File: src/rtl/calc2_req_sched_if.sv
// calc2_req_sched_if: bundles the four requester ports, the engine
// cmd/operand and response buses, and the per-port response outputs of the
// calc2 request scheduler.
//   master : requesters and engine side (drives requests and engine responses)
//   slave  : the scheduler itself
// Optional: CALC2_SCHED_STATS_EN adds grant_cnt (4x16, packed port4..port1).
interface calc2_req_sched_if #(
  parameter int unsigned DATA_W = 32
);
  // requester ports 1..4
  logic              req1_valid, req2_valid, req3_valid, req4_valid;
  logic              req1_ready, req2_ready, req3_ready, req4_ready;
  logic [3:0]        req1_cmd, req2_cmd, req3_cmd, req4_cmd;
  logic [DATA_W-1:0] req1_op1, req2_op1, req3_op1, req4_op1;
  logic [DATA_W-1:0] req1_op2, req2_op2, req3_op2, req4_op2;
  logic [1:0]        req1_tag, req2_tag, req3_tag, req4_tag;

  // engine issue bus
  logic [3:0]        eng_cmd_out;
  logic [DATA_W-1:0] eng_data_out;
  logic [3:0]        eng_tag_out;

  // engine response bus
  logic [1:0]        eng_resp_in;
  logic [DATA_W-1:0] eng_data_in;
  logic [3:0]        eng_tag_in;

  // per-port responses
  logic [1:0]        out_resp1, out_resp2, out_resp3, out_resp4;
  logic [DATA_W-1:0] out_data1, out_data2, out_data3, out_data4;
  logic [1:0]        out_tag1, out_tag2, out_tag3, out_tag4;

  logic              spurious_err;

`ifdef CALC2_SCHED_STATS_EN
  logic [3:0][15:0]  grant_cnt;
`endif

  modport master (
`ifdef CALC2_SCHED_STATS_EN
    input  grant_cnt,
`endif
    output req1_valid, req2_valid, req3_valid, req4_valid,
    input  req1_ready, req2_ready, req3_ready, req4_ready,
    output req1_cmd, req2_cmd, req3_cmd, req4_cmd,
    output req1_op1, req2_op1, req3_op1, req4_op1,
    output req1_op2, req2_op2, req3_op2, req4_op2,
    output req1_tag, req2_tag, req3_tag, req4_tag,
    input  eng_cmd_out, eng_data_out, eng_tag_out,
    output eng_resp_in, eng_data_in, eng_tag_in,
    input  out_resp1, out_resp2, out_resp3, out_resp4,
    input  out_data1, out_data2, out_data3, out_data4,
    input  out_tag1, out_tag2, out_tag3, out_tag4,
    input  spurious_err
  );

  modport slave (
`ifdef CALC2_SCHED_STATS_EN
    output grant_cnt,
`endif
    input  req1_valid, req2_valid, req3_valid, req4_valid,
    output req1_ready, req2_ready, req3_ready, req4_ready,
    input  req1_cmd, req2_cmd, req3_cmd, req4_cmd,
    input  req1_op1, req2_op1, req3_op1, req4_op1,
    input  req1_op2, req2_op2, req3_op2, req4_op2,
    input  req1_tag, req2_tag, req3_tag, req4_tag,
    output eng_cmd_out, eng_data_out, eng_tag_out,
    input  eng_resp_in, eng_data_in, eng_tag_in,
    output out_resp1, out_resp2, out_resp3, out_resp4,
    output out_data1, out_data2, out_data3, out_data4,
    output out_tag1, out_tag2, out_tag3, out_tag4,
    output spurious_err
  );
endinterface

File: src/rtl/calc2_req_sched.sv
// calc2_req_sched: round-robin request scheduler in front of the calc2
// single-issue engine. It grants one of four requester ports per cycle,
// serialises legal commands onto the two-cycle cmd/operand engine bus, routes
// engine responses back by tag, tracks outstanding tags per port, and answers
// illegal commands locally with an error response.
// Ports:
//   c_clk  - clock
//   reset  - asynchronous active-low reset
//   bus    - calc2_req_sched_if.slave: reqN_* (N=1..4), eng_* issue and
//            response buses, out_respN/out_dataN/out_tagN, spurious_err
// Optional: CALC2_SCHED_STATS_EN adds bus.grant_cnt, per-port saturating
// 16-bit counters of legal grants.
module calc2_req_sched #(
  parameter int unsigned DATA_W          = 32,
  parameter int unsigned MAX_OUTSTANDING = 4
) (
  input  logic             c_clk,
  input  logic             reset,
  calc2_req_sched_if.slave bus
);

  localparam int unsigned NPORT = 4;
  localparam int unsigned CNT_W = 3;

  typedef enum logic [1:0] {
    IDLE   = 2'd0,
    ISSUE1 = 2'd1,
    ISSUE2 = 2'd2
  } state_t;

  state_t state_q, state_d;

  // request fields gathered into arrays indexed by port
  logic [NPORT-1:0]  req_valid;
  logic [3:0]        req_cmd [NPORT];
  logic [DATA_W-1:0] req_op1 [NPORT];
  logic [DATA_W-1:0] req_op2 [NPORT];
  logic [1:0]        req_tag [NPORT];

  assign req_valid  = {bus.req4_valid, bus.req3_valid, bus.req2_valid, bus.req1_valid};
  assign req_cmd[0] = bus.req1_cmd;
  assign req_cmd[1] = bus.req2_cmd;
  assign req_cmd[2] = bus.req3_cmd;
  assign req_cmd[3] = bus.req4_cmd;
  assign req_op1[0] = bus.req1_op1;
  assign req_op1[1] = bus.req2_op1;
  assign req_op1[2] = bus.req3_op1;
  assign req_op1[3] = bus.req4_op1;
  assign req_op2[0] = bus.req1_op2;
  assign req_op2[1] = bus.req2_op2;
  assign req_op2[2] = bus.req3_op2;
  assign req_op2[3] = bus.req4_op2;
  assign req_tag[0] = bus.req1_tag;
  assign req_tag[1] = bus.req2_tag;
  assign req_tag[2] = bus.req3_tag;
  assign req_tag[3] = bus.req4_tag;

  // tracking state
  logic [NPORT-1:0][3:0] busy_q;
  logic [CNT_W-1:0]      cnt_q [NPORT];
  logic [NPORT-1:0]      rej_pend_q;
  logic [1:0]            rej_tag_q [NPORT];
  logic [1:0]            rr_q;          // first port to consider next
  logic                  spur_q;

  // registered outputs
  logic [3:0]        eng_cmd_q;
  logic [DATA_W-1:0] eng_data_q;
  logic [3:0]        eng_tag_q;
  logic [DATA_W-1:0] op2_q;
  logic [1:0]        out_resp_q [NPORT];
  logic [DATA_W-1:0] out_data_q [NPORT];
  logic [1:0]        out_tag_q  [NPORT];

  function automatic logic cmd_legal(input logic [3:0] c);
    return (c == 4'd1) || (c == 4'd2) || (c == 4'd5) || (c == 4'd6);
  endfunction

  // Per-port eligibility from current tracking state
  logic [NPORT-1:0] elig;
  always_comb begin
    elig = '0;
    for (int n = 0; n < NPORT; n++) begin
      elig[n] = req_valid[n] && !busy_q[n][req_tag[n]] &&
                (cnt_q[n] < CNT_W'(MAX_OUTSTANDING)) && !rej_pend_q[n];
    end
  end

  // Round-robin arbiter; ready must stay low while reset is held
  logic       arb_en;
  logic       grant_vld;
  logic [1:0] grant_idx;
  logic [1:0] cand;
  assign arb_en = reset && ((state_q == IDLE) || (state_q == ISSUE2));

  always_comb begin
    grant_vld = 1'b0;
    grant_idx = '0;
    cand      = '0;
    if (arb_en) begin
      for (int i = 0; i < NPORT; i++) begin
        cand = rr_q + 2'(i);
        if (!grant_vld && elig[cand]) begin
          grant_vld = 1'b1;
          grant_idx = cand;
        end
      end
    end
  end

  logic [3:0] grant_cmd;
  logic       grant_legal;
  assign grant_cmd   = req_cmd[grant_idx];
  assign grant_legal = grant_vld && cmd_legal(grant_cmd);

  logic [NPORT-1:0] ready;
  always_comb begin
    ready = '0;
    if (grant_vld) ready[grant_idx] = 1'b1;
  end

  assign bus.req1_ready = ready[0];
  assign bus.req2_ready = ready[1];
  assign bus.req3_ready = ready[2];
  assign bus.req4_ready = ready[3];

  // Engine response decode; only an outstanding tag is a real retirement
  logic [1:0] rsp_port;
  logic [1:0] rsp_tag;
  logic       rsp_vld;
  logic       rsp_hit;
  assign rsp_port = bus.eng_tag_in[3:2];
  assign rsp_tag  = bus.eng_tag_in[1:0];
  assign rsp_vld  = (bus.eng_resp_in != 2'd0);
  assign rsp_hit  = rsp_vld && busy_q[rsp_port][rsp_tag];

  // Per-port set/clear/reject strobes
  logic [NPORT-1:0] set_v;
  logic [NPORT-1:0] clr_v;
  logic [NPORT-1:0] rej_new;
  always_comb begin
    set_v   = '0;
    clr_v   = '0;
    rej_new = '0;
    for (int n = 0; n < NPORT; n++) begin
      set_v[n]   = grant_legal && (grant_idx == 2'(n));
      clr_v[n]   = rsp_hit && (rsp_port == 2'(n));
      rej_new[n] = grant_vld && !grant_legal && (grant_idx == 2'(n));
    end
  end

  // FSM state register
  always_ff @(posedge c_clk or negedge reset) begin
    if (!reset) state_q <= IDLE;
    else        state_q <= state_d;
  end

  // FSM next state
  always_comb begin
    state_d = state_q;
    case (state_q)
      IDLE:    if (grant_legal) state_d = ISSUE1;
      ISSUE1:  state_d = ISSUE2;
      ISSUE2:  state_d = grant_legal ? ISSUE1 : IDLE;
      default: state_d = IDLE;
    endcase
  end

  // Engine issue bus, loaded for the state being entered
  always_ff @(posedge c_clk or negedge reset) begin
    if (!reset) begin
      eng_cmd_q  <= '0;
      eng_data_q <= '0;
      eng_tag_q  <= '0;
      op2_q      <= '0;
    end else begin
      case (state_d)
        ISSUE1: begin
          eng_cmd_q  <= grant_cmd;
          eng_data_q <= req_op1[grant_idx];
          eng_tag_q  <= {grant_idx, req_tag[grant_idx]};
          op2_q      <= req_op2[grant_idx];
        end
        ISSUE2: begin
          eng_cmd_q  <= '0;
          eng_data_q <= op2_q;
        end
        default: begin
          eng_cmd_q  <= '0;
          eng_data_q <= '0;
          eng_tag_q  <= '0;
        end
      endcase
    end
  end

  // Outstanding-tag tracking and round-robin pointer
  always_ff @(posedge c_clk or negedge reset) begin
    if (!reset) begin
      busy_q <= '0;
      rr_q   <= '0;
      spur_q <= 1'b0;
      for (int n = 0; n < NPORT; n++) cnt_q[n] <= '0;
    end else begin
      if (grant_vld) rr_q <= grant_idx + 2'd1;
      if (rsp_vld && !rsp_hit) spur_q <= 1'b1;
      for (int n = 0; n < NPORT; n++) begin
        // set and clear never hit the same tag: a busy tag blocks its grant
        if (set_v[n]) busy_q[n][req_tag[n]] <= 1'b1;
        if (clr_v[n]) busy_q[n][rsp_tag]    <= 1'b0;
        case ({set_v[n], clr_v[n]})
          2'b10:   cnt_q[n] <= cnt_q[n] + CNT_W'(1);
          2'b01:   cnt_q[n] <= cnt_q[n] - CNT_W'(1);
          default: cnt_q[n] <= cnt_q[n];
        endcase
      end
    end
  end

  // Per-port response outputs; engine responses take priority over rejects
  always_ff @(posedge c_clk or negedge reset) begin
    if (!reset) begin
      rej_pend_q <= '0;
      for (int n = 0; n < NPORT; n++) begin
        rej_tag_q[n]  <= '0;
        out_resp_q[n] <= '0;
        out_data_q[n] <= '0;
        out_tag_q[n]  <= '0;
      end
    end else begin
      for (int n = 0; n < NPORT; n++) begin
        if (clr_v[n]) begin
          out_resp_q[n] <= bus.eng_resp_in;
          out_data_q[n] <= bus.eng_data_in;
          out_tag_q[n]  <= rsp_tag;
          if (rej_new[n]) begin
            rej_pend_q[n] <= 1'b1;
            rej_tag_q[n]  <= req_tag[n];
          end
        end else if (rej_pend_q[n]) begin
          out_resp_q[n] <= 2'd2;
          out_data_q[n] <= '0;
          out_tag_q[n]  <= rej_tag_q[n];
          rej_pend_q[n] <= 1'b0;
        end else if (rej_new[n]) begin
          out_resp_q[n] <= 2'd2;
          out_data_q[n] <= '0;
          out_tag_q[n]  <= req_tag[n];
        end else begin
          out_resp_q[n] <= '0;
          out_data_q[n] <= '0;
          out_tag_q[n]  <= '0;
        end
      end
    end
  end

`ifdef CALC2_SCHED_STATS_EN
  localparam int unsigned GCNT_W = 16;
  logic [NPORT-1:0][GCNT_W-1:0] gcnt_q;

  // Saturating legal-grant counters
  always_ff @(posedge c_clk or negedge reset) begin
    if (!reset) begin
      gcnt_q <= '0;
    end else begin
      for (int n = 0; n < NPORT; n++) begin
        if (set_v[n] && (gcnt_q[n] != {GCNT_W{1'b1}})) gcnt_q[n] <= gcnt_q[n] + GCNT_W'(1);
      end
    end
  end

  assign bus.grant_cnt = gcnt_q;
`endif

  assign bus.eng_cmd_out  = eng_cmd_q;
  assign bus.eng_data_out = eng_data_q;
  assign bus.eng_tag_out  = eng_tag_q;
  assign bus.spurious_err = spur_q;

  assign bus.out_resp1 = out_resp_q[0];
  assign bus.out_resp2 = out_resp_q[1];
  assign bus.out_resp3 = out_resp_q[2];
  assign bus.out_resp4 = out_resp_q[3];
  assign bus.out_data1 = out_data_q[0];
  assign bus.out_data2 = out_data_q[1];
  assign bus.out_data3 = out_data_q[2];
  assign bus.out_data4 = out_data_q[3];
  assign bus.out_tag1  = out_tag_q[0];
  assign bus.out_tag2  = out_tag_q[1];
  assign bus.out_tag3  = out_tag_q[2];
  assign bus.out_tag4  = out_tag_q[3];

endmodule

File: src/flat_wrapper.sv
// flat-port wrapper written by rule: the top's interface ports become plain ports
module calc2_req_sched_flat 
#(
  parameter int unsigned DATA_W          = 32,
  parameter int unsigned MAX_OUTSTANDING = 4
)
  (c_clk, reset, bus_req1_valid, bus_req2_valid, bus_req3_valid, bus_req4_valid, bus_req1_ready, bus_req2_ready, bus_req3_ready, bus_req4_ready, bus_req1_cmd, bus_req2_cmd, bus_req3_cmd, bus_req4_cmd, bus_req1_op1, bus_req2_op1, bus_req3_op1, bus_req4_op1, bus_req1_op2, bus_req2_op2, bus_req3_op2, bus_req4_op2, bus_req1_tag, bus_req2_tag, bus_req3_tag, bus_req4_tag, bus_eng_cmd_out, bus_eng_data_out, bus_eng_tag_out, bus_eng_resp_in, bus_eng_data_in, bus_eng_tag_in, bus_out_resp1, bus_out_resp2, bus_out_resp3, bus_out_resp4, bus_out_data1, bus_out_data2, bus_out_data3, bus_out_data4, bus_out_tag1, bus_out_tag2, bus_out_tag3, bus_out_tag4, bus_spurious_err);
  calc2_req_sched_if #(.DATA_W(DATA_W)) bus_i ();
  input  logic c_clk;
  input  logic reset;
  input wire logic [$bits(bus_i.req1_valid)-1:0] bus_req1_valid;
  input wire logic [$bits(bus_i.req2_valid)-1:0] bus_req2_valid;
  input wire logic [$bits(bus_i.req3_valid)-1:0] bus_req3_valid;
  input wire logic [$bits(bus_i.req4_valid)-1:0] bus_req4_valid;
  output wire logic [$bits(bus_i.req1_ready)-1:0] bus_req1_ready;
  output wire logic [$bits(bus_i.req2_ready)-1:0] bus_req2_ready;
  output wire logic [$bits(bus_i.req3_ready)-1:0] bus_req3_ready;
  output wire logic [$bits(bus_i.req4_ready)-1:0] bus_req4_ready;
  input wire logic [$bits(bus_i.req1_cmd)-1:0] bus_req1_cmd;
  input wire logic [$bits(bus_i.req2_cmd)-1:0] bus_req2_cmd;
  input wire logic [$bits(bus_i.req3_cmd)-1:0] bus_req3_cmd;
  input wire logic [$bits(bus_i.req4_cmd)-1:0] bus_req4_cmd;
  input wire logic [$bits(bus_i.req1_op1)-1:0] bus_req1_op1;
  input wire logic [$bits(bus_i.req2_op1)-1:0] bus_req2_op1;
  input wire logic [$bits(bus_i.req3_op1)-1:0] bus_req3_op1;
  input wire logic [$bits(bus_i.req4_op1)-1:0] bus_req4_op1;
  input wire logic [$bits(bus_i.req1_op2)-1:0] bus_req1_op2;
  input wire logic [$bits(bus_i.req2_op2)-1:0] bus_req2_op2;
  input wire logic [$bits(bus_i.req3_op2)-1:0] bus_req3_op2;
  input wire logic [$bits(bus_i.req4_op2)-1:0] bus_req4_op2;
  input wire logic [$bits(bus_i.req1_tag)-1:0] bus_req1_tag;
  input wire logic [$bits(bus_i.req2_tag)-1:0] bus_req2_tag;
  input wire logic [$bits(bus_i.req3_tag)-1:0] bus_req3_tag;
  input wire logic [$bits(bus_i.req4_tag)-1:0] bus_req4_tag;
  output wire logic [$bits(bus_i.eng_cmd_out)-1:0] bus_eng_cmd_out;
  output wire logic [$bits(bus_i.eng_data_out)-1:0] bus_eng_data_out;
  output wire logic [$bits(bus_i.eng_tag_out)-1:0] bus_eng_tag_out;
  input wire logic [$bits(bus_i.eng_resp_in)-1:0] bus_eng_resp_in;
  input wire logic [$bits(bus_i.eng_data_in)-1:0] bus_eng_data_in;
  input wire logic [$bits(bus_i.eng_tag_in)-1:0] bus_eng_tag_in;
  output wire logic [$bits(bus_i.out_resp1)-1:0] bus_out_resp1;
  output wire logic [$bits(bus_i.out_resp2)-1:0] bus_out_resp2;
  output wire logic [$bits(bus_i.out_resp3)-1:0] bus_out_resp3;
  output wire logic [$bits(bus_i.out_resp4)-1:0] bus_out_resp4;
  output wire logic [$bits(bus_i.out_data1)-1:0] bus_out_data1;
  output wire logic [$bits(bus_i.out_data2)-1:0] bus_out_data2;
  output wire logic [$bits(bus_i.out_data3)-1:0] bus_out_data3;
  output wire logic [$bits(bus_i.out_data4)-1:0] bus_out_data4;
  output wire logic [$bits(bus_i.out_tag1)-1:0] bus_out_tag1;
  output wire logic [$bits(bus_i.out_tag2)-1:0] bus_out_tag2;
  output wire logic [$bits(bus_i.out_tag3)-1:0] bus_out_tag3;
  output wire logic [$bits(bus_i.out_tag4)-1:0] bus_out_tag4;
  output wire logic [$bits(bus_i.spurious_err)-1:0] bus_spurious_err;
  assign bus_i.req1_valid = bus_req1_valid;
  assign bus_i.req2_valid = bus_req2_valid;
  assign bus_i.req3_valid = bus_req3_valid;
  assign bus_i.req4_valid = bus_req4_valid;
  assign bus_req1_ready = bus_i.req1_ready;
  assign bus_req2_ready = bus_i.req2_ready;
  assign bus_req3_ready = bus_i.req3_ready;
  assign bus_req4_ready = bus_i.req4_ready;
  assign bus_i.req1_cmd = bus_req1_cmd;
  assign bus_i.req2_cmd = bus_req2_cmd;
  assign bus_i.req3_cmd = bus_req3_cmd;
  assign bus_i.req4_cmd = bus_req4_cmd;
  assign bus_i.req1_op1 = bus_req1_op1;
  assign bus_i.req2_op1 = bus_req2_op1;
  assign bus_i.req3_op1 = bus_req3_op1;
  assign bus_i.req4_op1 = bus_req4_op1;
  assign bus_i.req1_op2 = bus_req1_op2;
  assign bus_i.req2_op2 = bus_req2_op2;
  assign bus_i.req3_op2 = bus_req3_op2;
  assign bus_i.req4_op2 = bus_req4_op2;
  assign bus_i.req1_tag = bus_req1_tag;
  assign bus_i.req2_tag = bus_req2_tag;
  assign bus_i.req3_tag = bus_req3_tag;
  assign bus_i.req4_tag = bus_req4_tag;
  assign bus_eng_cmd_out = bus_i.eng_cmd_out;
  assign bus_eng_data_out = bus_i.eng_data_out;
  assign bus_eng_tag_out = bus_i.eng_tag_out;
  assign bus_i.eng_resp_in = bus_eng_resp_in;
  assign bus_i.eng_data_in = bus_eng_data_in;
  assign bus_i.eng_tag_in = bus_eng_tag_in;
  assign bus_out_resp1 = bus_i.out_resp1;
  assign bus_out_resp2 = bus_i.out_resp2;
  assign bus_out_resp3 = bus_i.out_resp3;
  assign bus_out_resp4 = bus_i.out_resp4;
  assign bus_out_data1 = bus_i.out_data1;
  assign bus_out_data2 = bus_i.out_data2;
  assign bus_out_data3 = bus_i.out_data3;
  assign bus_out_data4 = bus_i.out_data4;
  assign bus_out_tag1 = bus_i.out_tag1;
  assign bus_out_tag2 = bus_i.out_tag2;
  assign bus_out_tag3 = bus_i.out_tag3;
  assign bus_out_tag4 = bus_i.out_tag4;
  assign bus_spurious_err = bus_i.spurious_err;
  calc2_req_sched #(.DATA_W(DATA_W), .MAX_OUTSTANDING(MAX_OUTSTANDING)) u_core (.c_clk(c_clk), .reset(reset), .bus(bus_i));
endmodule
File: config.mk
export PLATFORM = ihp-sg13g2
export DESIGN_NAME = calc2_req_sched_flat
export DESIGN_NICKNAME = d
export VERILOG_FILES = /design/src/rtl/calc2_req_sched_if.sv /design/src/rtl/calc2_req_sched.sv /design/src/flat_wrapper.sv
export SDC_FILE = /design/constraint.sdc
export NUM_CORES = 1
export LEC_CHECK = 0
export BUFFER_PORTS_ARGS = -buffer_cell sg13g2_buf_4
export CORE_ASPECT_RATIO = 0.7
export CORE_MARGIN = 35
export CORE_UTILIZATION = 45
export DETAILED_ROUTE_END_ITERATION = 16
export HOLD_SLACK_MARGIN = 0.15
export PLACE_DENSITY = 0.71
export SLEW_MARGIN = 30
export SYNTH_ARGS = -nofsm -noshare
export SYNTH_HDL_FRONTEND = slang
export SYNTH_SLANG_ARGS = --single-unit
File: constraint.sdc
create_clock -name c_clk -period 3.03 [get_ports c_clk]
set_input_delay 0.303 -clock c_clk [delete_from_list [all_inputs] [get_ports c_clk]]
set_output_delay 0.303 -clock c_clk [all_outputs]
set_load 0.05 [all_outputs]
==> metrics.csv, run 1 <==
metric,value,unit
VDD IR max,6.07,mV
CP endpoint kind,primary output,
placed instance count,1462,
R2R cell count,11,
max-fanout violation count,0,
fin. max-slew vios,0,
status,"finished, final reports clean",
fillers,1979,
Initial Utilization,46.6,%
"area leader, netlist",dfrbpq_1,
Syn Inst Count,906,
H-tree Lvls,3,
routed via count,9373,
row cnt,47,
"Distinct cells, synth",36,
Post-DRT Antenna Nets,0,
Max Fclk,382,MHz
DR DRC count,0,
chip height,254,um
clock root buffer,buf_8,
Synthesis Warnings,1,
Horiz. Die Dim,333,um
Power Density,340,nW/um^2
Post-Syn Nets,1230,
origin of the worst setup path,u_core.busy_q[15]$_DFF_PN0_,
die area,84500,sq um
n_diodes,0,
Synth top area share,58.6,%
RSZ-0062 raised after global routing,false,
Reg area,12700,sq um
sequential cell area fraction in the yosys report,58.6,%
Slew HR,77.6,%
Tmin final,2620,ps
Final Total Pwr,10.8,mW
routed vias/inst,6.07,
cells along the critical path,mux4_1 > or3_1 > a221oi_1 > nand3_1 > buf_1 > buf_2 > nor2_1 > buf_4,
Max clock buf depth,3,
Leak,1270,nW
Post-Route WL,69.5,mm
# Post-CTS Setup Buffers,0,
crit path DAT,2320,ps
port bufs,511,
WP data required,2730,ps
final hold slack,175,ps
area occupied by multi-input gates,7970,sq um
RR Endpoint,u_core.op2_q[7]$_DFFE_PN0P_,
crit share post-route,86.4,%
total gr overflow,0,
crit path max fanout,8,
WS Path Type,reg -> out,
top post-synthesis cells by area,"dfrbpq_1 (59%), mux4_1 (14%), and2_1 (7.3%), mux2_1 (3.8%), a21o_1 (2.2%)",
first-pass GRT wire length,96.6,mm
Max Cap Viol,0,
IO Pins,513,
TritonCTS Buffers,42,
Fin. Hold Viols,0,
Placer Congestion,0.632,
Hold Path Depth,2,
DRT iter0 DRCs,508,
reg2reg start,u_core.busy_q[15]$_DFF_PN0_,
Hold Path Class,in -> reg,
Skew-Pair Late Insertion Delay,300,ps
core footprint,46600,sq um
HPWL after detailed placement,59.4,mm
post-DR wirelength/cell,45.0,um
fraction of layout cells with a size suffix above 1,37.3,%
Yosys reg bits,260,
synthesized cell area,21700,sq um
TAP cells,0,
GRT Util Overall,10.5,%
Total Nets Final,1862,
cts repair resizes,0,
startpoint type of the worst setup path,flop,
Critical-path top delay cell,a221oi_1,
FF-to-FF setup slack,630,ps
Worst Hold Path EP,u_core.bus.out_resp3[0]$_DFF_PN0_,
Worst Skew,10.2,ps
setup violators final,0,
PnR worst setup slack,412,ps
largest net degree at the start of global routing,9,
Slew @ Worst Pin,563,ps
"CTS clk-pin slew, worst paths",30,ps
setup TNS,0,ps
Post-synth top flop,dfrbpq_1,
CTS tree,done,
CP max stage delay,300,ps
buffer and inverter count on the worst path,3,
antenna violations before repair,0,
hold path start,bus_eng_resp_in[0],
Synth Area per Inst,24.0,sq um
pre-CTS WS,396,ps
CTS sink cnt,260,
fin cells,1544,
CP top delay family,simple AND/OR/NAND/NOR gates,
vias in the first global route,10300,
Layout area overhead,46.0,%
drt pass-1 iters,4,
-- synth_stat cells (2+ instances only) --
cell type,n
a21o_1,37
a21oi_1,38
a221oi_1,2
a22oi_1,7
and2_1,176
and3_1,8
buf_1,52
buf_16,4
buf_2,7
buf_4,6
buf_8,7
dfrbpq_1,260
inv_1,20
mux2_1,45
mux4_1,79
nand2_1,24
nand2b_1,11
nand3_1,14
nand3b_1,3
nor2_1,20
nor2b_1,10
nor3_1,8
nor3_2,3
nor4_1,6
nor4_2,3
o21ai_1,26
or2_1,6
or4_1,3
xnor2_1,10
xor2_1,5
-- power by group --
group | switching [mW] | internal (mW) | total [mW]
combinational | 0.970 | 1.02 | 1.99
clock | 1.04 | 2.13 | 3.17
sequential | 0.209 | 5.43 | 5.64
total | 2.22 | 8.58 | 10.8
-- stage by stage --
step,instance area [sq um],utilization (%)
after detailed placement,29200,62.5
final,31700,68.0
after global routing,31700,68.0
after CTS,31700,68.0
after global placement,29200,62.5
after floorplan,21700,-
-- worst max-delay path by stage --
stage / depth (start not counted) / slack, ps / to
2_1_floorplan: 10 / 750 / u_core.rej_tag_q[6]$_DFFE_PN0P_
3_3_place_gp: 12 / 470 / u_core.op2_q[15]$_DFFE_PN0P_
3_5_place_dp: 12 / 400 / u_core.op2_q[21]$_DFFE_PN0P_
4_1_cts: 8 / 360 / bus_req2_ready
5_1_grt: 8 / 160 / bus_req2_ready
6_report: 8 / 410 / bus_req2_ready
-- repair_timing --
item / CTS / global route
endpoints found under the setup margin: 0 / 0
hold endpoints to repair: 117 / 0
hold buffers: 32 / 0
-- registers in the layout (all words and copies together), names as in the netlist, 3 cells and up --
| signal | count |
|---|---|
| u_core.bus.out_data1 | 32 |
| u_core.op2_q | 32 |
| u_core.bus.out_data3 | 32 |
| u_core.bus.out_data4 | 32 |
| u_core.bus.eng_cmd_out | 3 |
| u_core.rej_tag_q | 8 |
| u_core.bus.out_data2 | 32 |
| u_core.cnt_q | 12 |
| u_core.rej_pend_q | 4 |
| u_core.bus.eng_data_out | 32 |
| u_core.busy_q | 16 |
| u_core.bus.eng_tag_out | 4 |
-- metal layers --
metal / up-vias / GRT usage [%] / wire [um] / share of wire (%)
Metal3: 89 / 15.8 / 28800 / 41
Metal4: 0 / 0 / 566 / 0.81
Metal2: 4549 / 27.2 / 40100 / 58
Metal1: 4735 / - / - / -
Metal5: - / 0 / 0 / 0
-- final cells by class --
cell class,instances,area share (%)
sequential,260,40.1
multi-input combinational,548,25.1
clock inverter,1,0.0343
tie,1,0.0229
timing repair buffer,664,27.8
clock buffer,49,6.39
inverter,21,0.452
-- kinds of logic after synthesis --
kind of cell / count (synthesis) / synth area share (%)
other: 1 / 0.0334
multiplexers: 124 / 17.6
AND/OR/NAND/NOR: 298 / 12.7
XOR/XNOR: 15 / 1.00
buffers and inverters: 97 / 4.68
flip-flops: 260 / 58.6
AO/OA/AOI/OAI: 111 / 5.38
-- cells in the final DEF (no fill, tap or decap), types with 5 or more instances in the layout --
cell type | Yosys | layout
and2_1 | 176 | 176
nand2_1 | 24 | 24
mux2_1 | 45 | 45
buf_16 | 4 | 40
nand2b_1 | 11 | 11
buf_8 | 7 | 9
xnor2_1 | 10 | 10
buf_4 | 6 | 511
mux4_1 | 79 | 79
and3_1 | 8 | 8
a21oi_1 | 38 | 38
nand3_1 | 14 | 14
nor3_1 | 8 | 8
a22oi_1 | 7 | 7
inv_1 | 20 | 20
dlygate4sd3_1 | 0 | 32
or2_1 | 6 | 6
nor2b_1 | 10 | 10
nor2_1 | 20 | 20
xor2_1 | 5 | 5
dfrbpq_1 | 260 | 260
a21o_1 | 37 | 37
nor4_1 | 6 | 6
buf_1 | 52 | 115
buf_2 | 7 | 6
o21ai_1 | 26 | 26
(Power assumes the default switching activity.)
==> inputs of run 2 (changes only) <==
--- a/config.mk
+++ b/config.mk
@@ -8,10 +8,10 @@
 export BUFFER_PORTS_ARGS = -buffer_cell sg13g2_buf_4
 export CORE_ASPECT_RATIO = 0.7
 export CORE_MARGIN = 35
-export CORE_UTILIZATION = 45
+export CORE_UTILIZATION = 35
 export DETAILED_ROUTE_END_ITERATION = 16
 export HOLD_SLACK_MARGIN = 0.15
-export PLACE_DENSITY = 0.71
+export PLACE_DENSITY = 0.56
 export SLEW_MARGIN = 30
 export SYNTH_ARGS = -nofsm -noshare
 export SYNTH_HDL_FRONTEND = slang
==> metrics.csv, run 2 (synthesis gave the netlist of run 1 again) <==
metric,value,unit,change
status,"finished, final reports clean",,
core footprint,60700,sq um,+30%
final hold slack,198,ps,+22.7 ps
RSZ-0062 raised after global routing,false,,
Critical-path top delay cell,buf_1,,
routed via count,8930,,-4.7%
DR DRC count,0,,unchanged
Tmin final,2430,ps,-191 ps
"CTS clk-pin slew, worst paths",30,ps,about the same
startpoint type of the worst setup path,flop,,
port bufs,511,,unchanged
Post-Route WL,68.6,mm,-1.3%
Power Density,350,nW/um^2,+2.9%
Max Cap Viol,0,,unchanged
fraction of layout cells with a size suffix above 1,38.1,%,+0.81 points
Total Nets Final,1837,,-1.3%
max-fanout violation count,0,,unchanged
Fin. Hold Viols,0,,unchanged
clock root buffer,buf_16,,
Hold Path Class,in -> reg,,
IO Pins,513,,unchanged
fin cells,1519,,-1.6%
WP data required,3170,ps,+440 ps
WS Path Type,reg -> reg,,
HPWL after detailed placement,58.7,mm,-1.2%
n_diodes,0,,unchanged
GRT Util Overall,8.48,%,-2.0 points
Placed Area,29200,sq um,+0.17%
post-DR wirelength/cell,45.2,um,+0.29%
Final Total Pwr,11.0,mW,+2.1%
# Post-CTS Setup Buffers,0,,unchanged
cts hold-fix bufs,3,,-91%
TritonCTS Buffers,42,,unchanged
WL Metal4,724,um,+28%
cts repair resizes,0,,unchanged
Initial Utilization,35.8,%,-11 points
Placer Congestion,0.576,,-8.8%
Layout area overhead,44.9,%,
CP max stage delay,320,ps,+20 ps
PnR worst setup slack,603,ps,+191 ps
antenna violations before repair,0,,unchanged
fin util,51.9,%,-16 points
WL Metal2,41.0,mm,+2.2%
pre-CTS WS,343,ps,-53.7 ps
Max clock buf depth,3,,unchanged
setup TNS,0,ps,unchanged
"commonest non-fill, non-tap cell in the layout",buf_4,,
crit share post-route,80.1,%,-6.3 points
Slew @ Worst Pin,578,ps,+15.7 ps
CP endpoint kind,flop,,
die area,102000,sq um,+21%
DRT iter0 DRCs,337,,-34%
TAP cells,0,,unchanged
Metal3 WL post-DR,26.9,mm,-6.8%
CTS tree,done,,
routed vias/inst,5.88,,-3.2%
Slew HR,76.9,%,-0.62 points
row cnt,54,,+15%
setup violators final,0,,unchanged
CTS sink cnt,260,,unchanged
Worst Skew,4.42,ps,-5.78 ps
"most used cell, CP",buf_1,,
largest net degree at the start of global routing,9,,unchanged
first-pass GRT wire length,94.2,mm,-2.5%
Skew-Pair Late Insertion Delay,260,ps,-40 ps
fin. max-slew vios,0,,unchanged
total gr overflow,0,,unchanged
H-tree Lvls,3,,unchanged
drt pass-1 iters,4,,unchanged
Max Fclk,412,MHz,+7.9%
Horiz. Die Dim,368,um,+11%
vias in the first global route,10000,,-3.0%
Leak,2140,nW,+69%
"commonest cells after routing, fill and taps aside","buf_4 (511), dfrbpq_1 (260), and2_1 (176)",,
Post-DRT Antenna Nets,0,,unchanged
Finished Cell Area,31500,sq um,-0.72%
fillers,3189,,+61%
placed instance count,1466,,+0.27%
crit path max fanout,8,,unchanged
cells along the critical path,mux4_1 > nor4_1 > a221oi_1 > nand3_1 > buf_2 > buf_1 > buf_1 > buf_1 > mux4_1 > mux2_1,,
chip height,279,um,+9.7%
VDD IR max,4.38,mV,-28%
crit path DAT,2570,ps,+250 ps
run 2: power by group:
group | internal (mW) | switching, mW | total (mW)
combinational | 1.01 | 0.936 | 1.94
clock | 2.35 | 1.10 | 3.45
sequential | 5.43 | 0.204 | 5.63
run 2: cell type report:
| type | count | area, sq um | share of cell area, % |
|---|---|---|---|
| sequential | 260 | 12700 | 40.4 |
| timing repair buffer | 639 | 8400 | 26.7 |
| multi-input combinational | 548 | 7970 | 25.3 |
| clock buffer | 49 | 2220 | 7.06 |
| inverter | 21 | 143 | 0.455 |
| clock inverter | 1 | 10.9 | 0.0346 |
| tie | 1 | 7.26 | 0.0230 |
run 2: layer usage:
metal | global-route usage [%] | vias up | part of all wire [%]
Metal3 | 12.2 | 74 | 39
Metal4 | 0 | 0 | 1.1
Metal2 | 22.8 | 4183 | 60
Metal1 | - | 4673 | -
Metal5 | 0 | - | 0
run 2: critical path: cells and delay by family (launching register included):
kind | cells | cell delay [ps]
AND/OR/NAND/NOR | 2 | 300
AO/OA/AOI/OAI | 1 | 190
multiplexers | 3 | 640
buffers and inverters | 4 | 970
flip-flops | 1 | 190
run 2: final timing paths:
kind / from / endpoint / slack [ps] / cells past startpoint
min in group asynchronous: reset / u_core.bus.out_data2[17]$_DFF_PN0_ / 460 / 2
worst max-delay path: u_core.busy_q[1]$_DFF_PN0_ / u_core.op2_q[8]$_DFFE_PN0P_ / 600 / 10
worst max register to register: u_core.busy_q[1]$_DFF_PN0_ / u_core.op2_q[8]$_DFFE_PN0P_ / 600 / 10
max in group asynchronous: reset / u_core.bus.out_data4[30]$_DFF_PN0_ / 1230 / 8
worst min register to register: u_core.bus.spurious_err$_DFFE_PN0P_ / u_core.bus.spurious_err$_DFFE_PN0P_ / 290 / 2
worst min-delay path: bus_eng_data_in[19] / u_core.bus.out_data2[19]$_DFF_PN0_ / 200 / 2
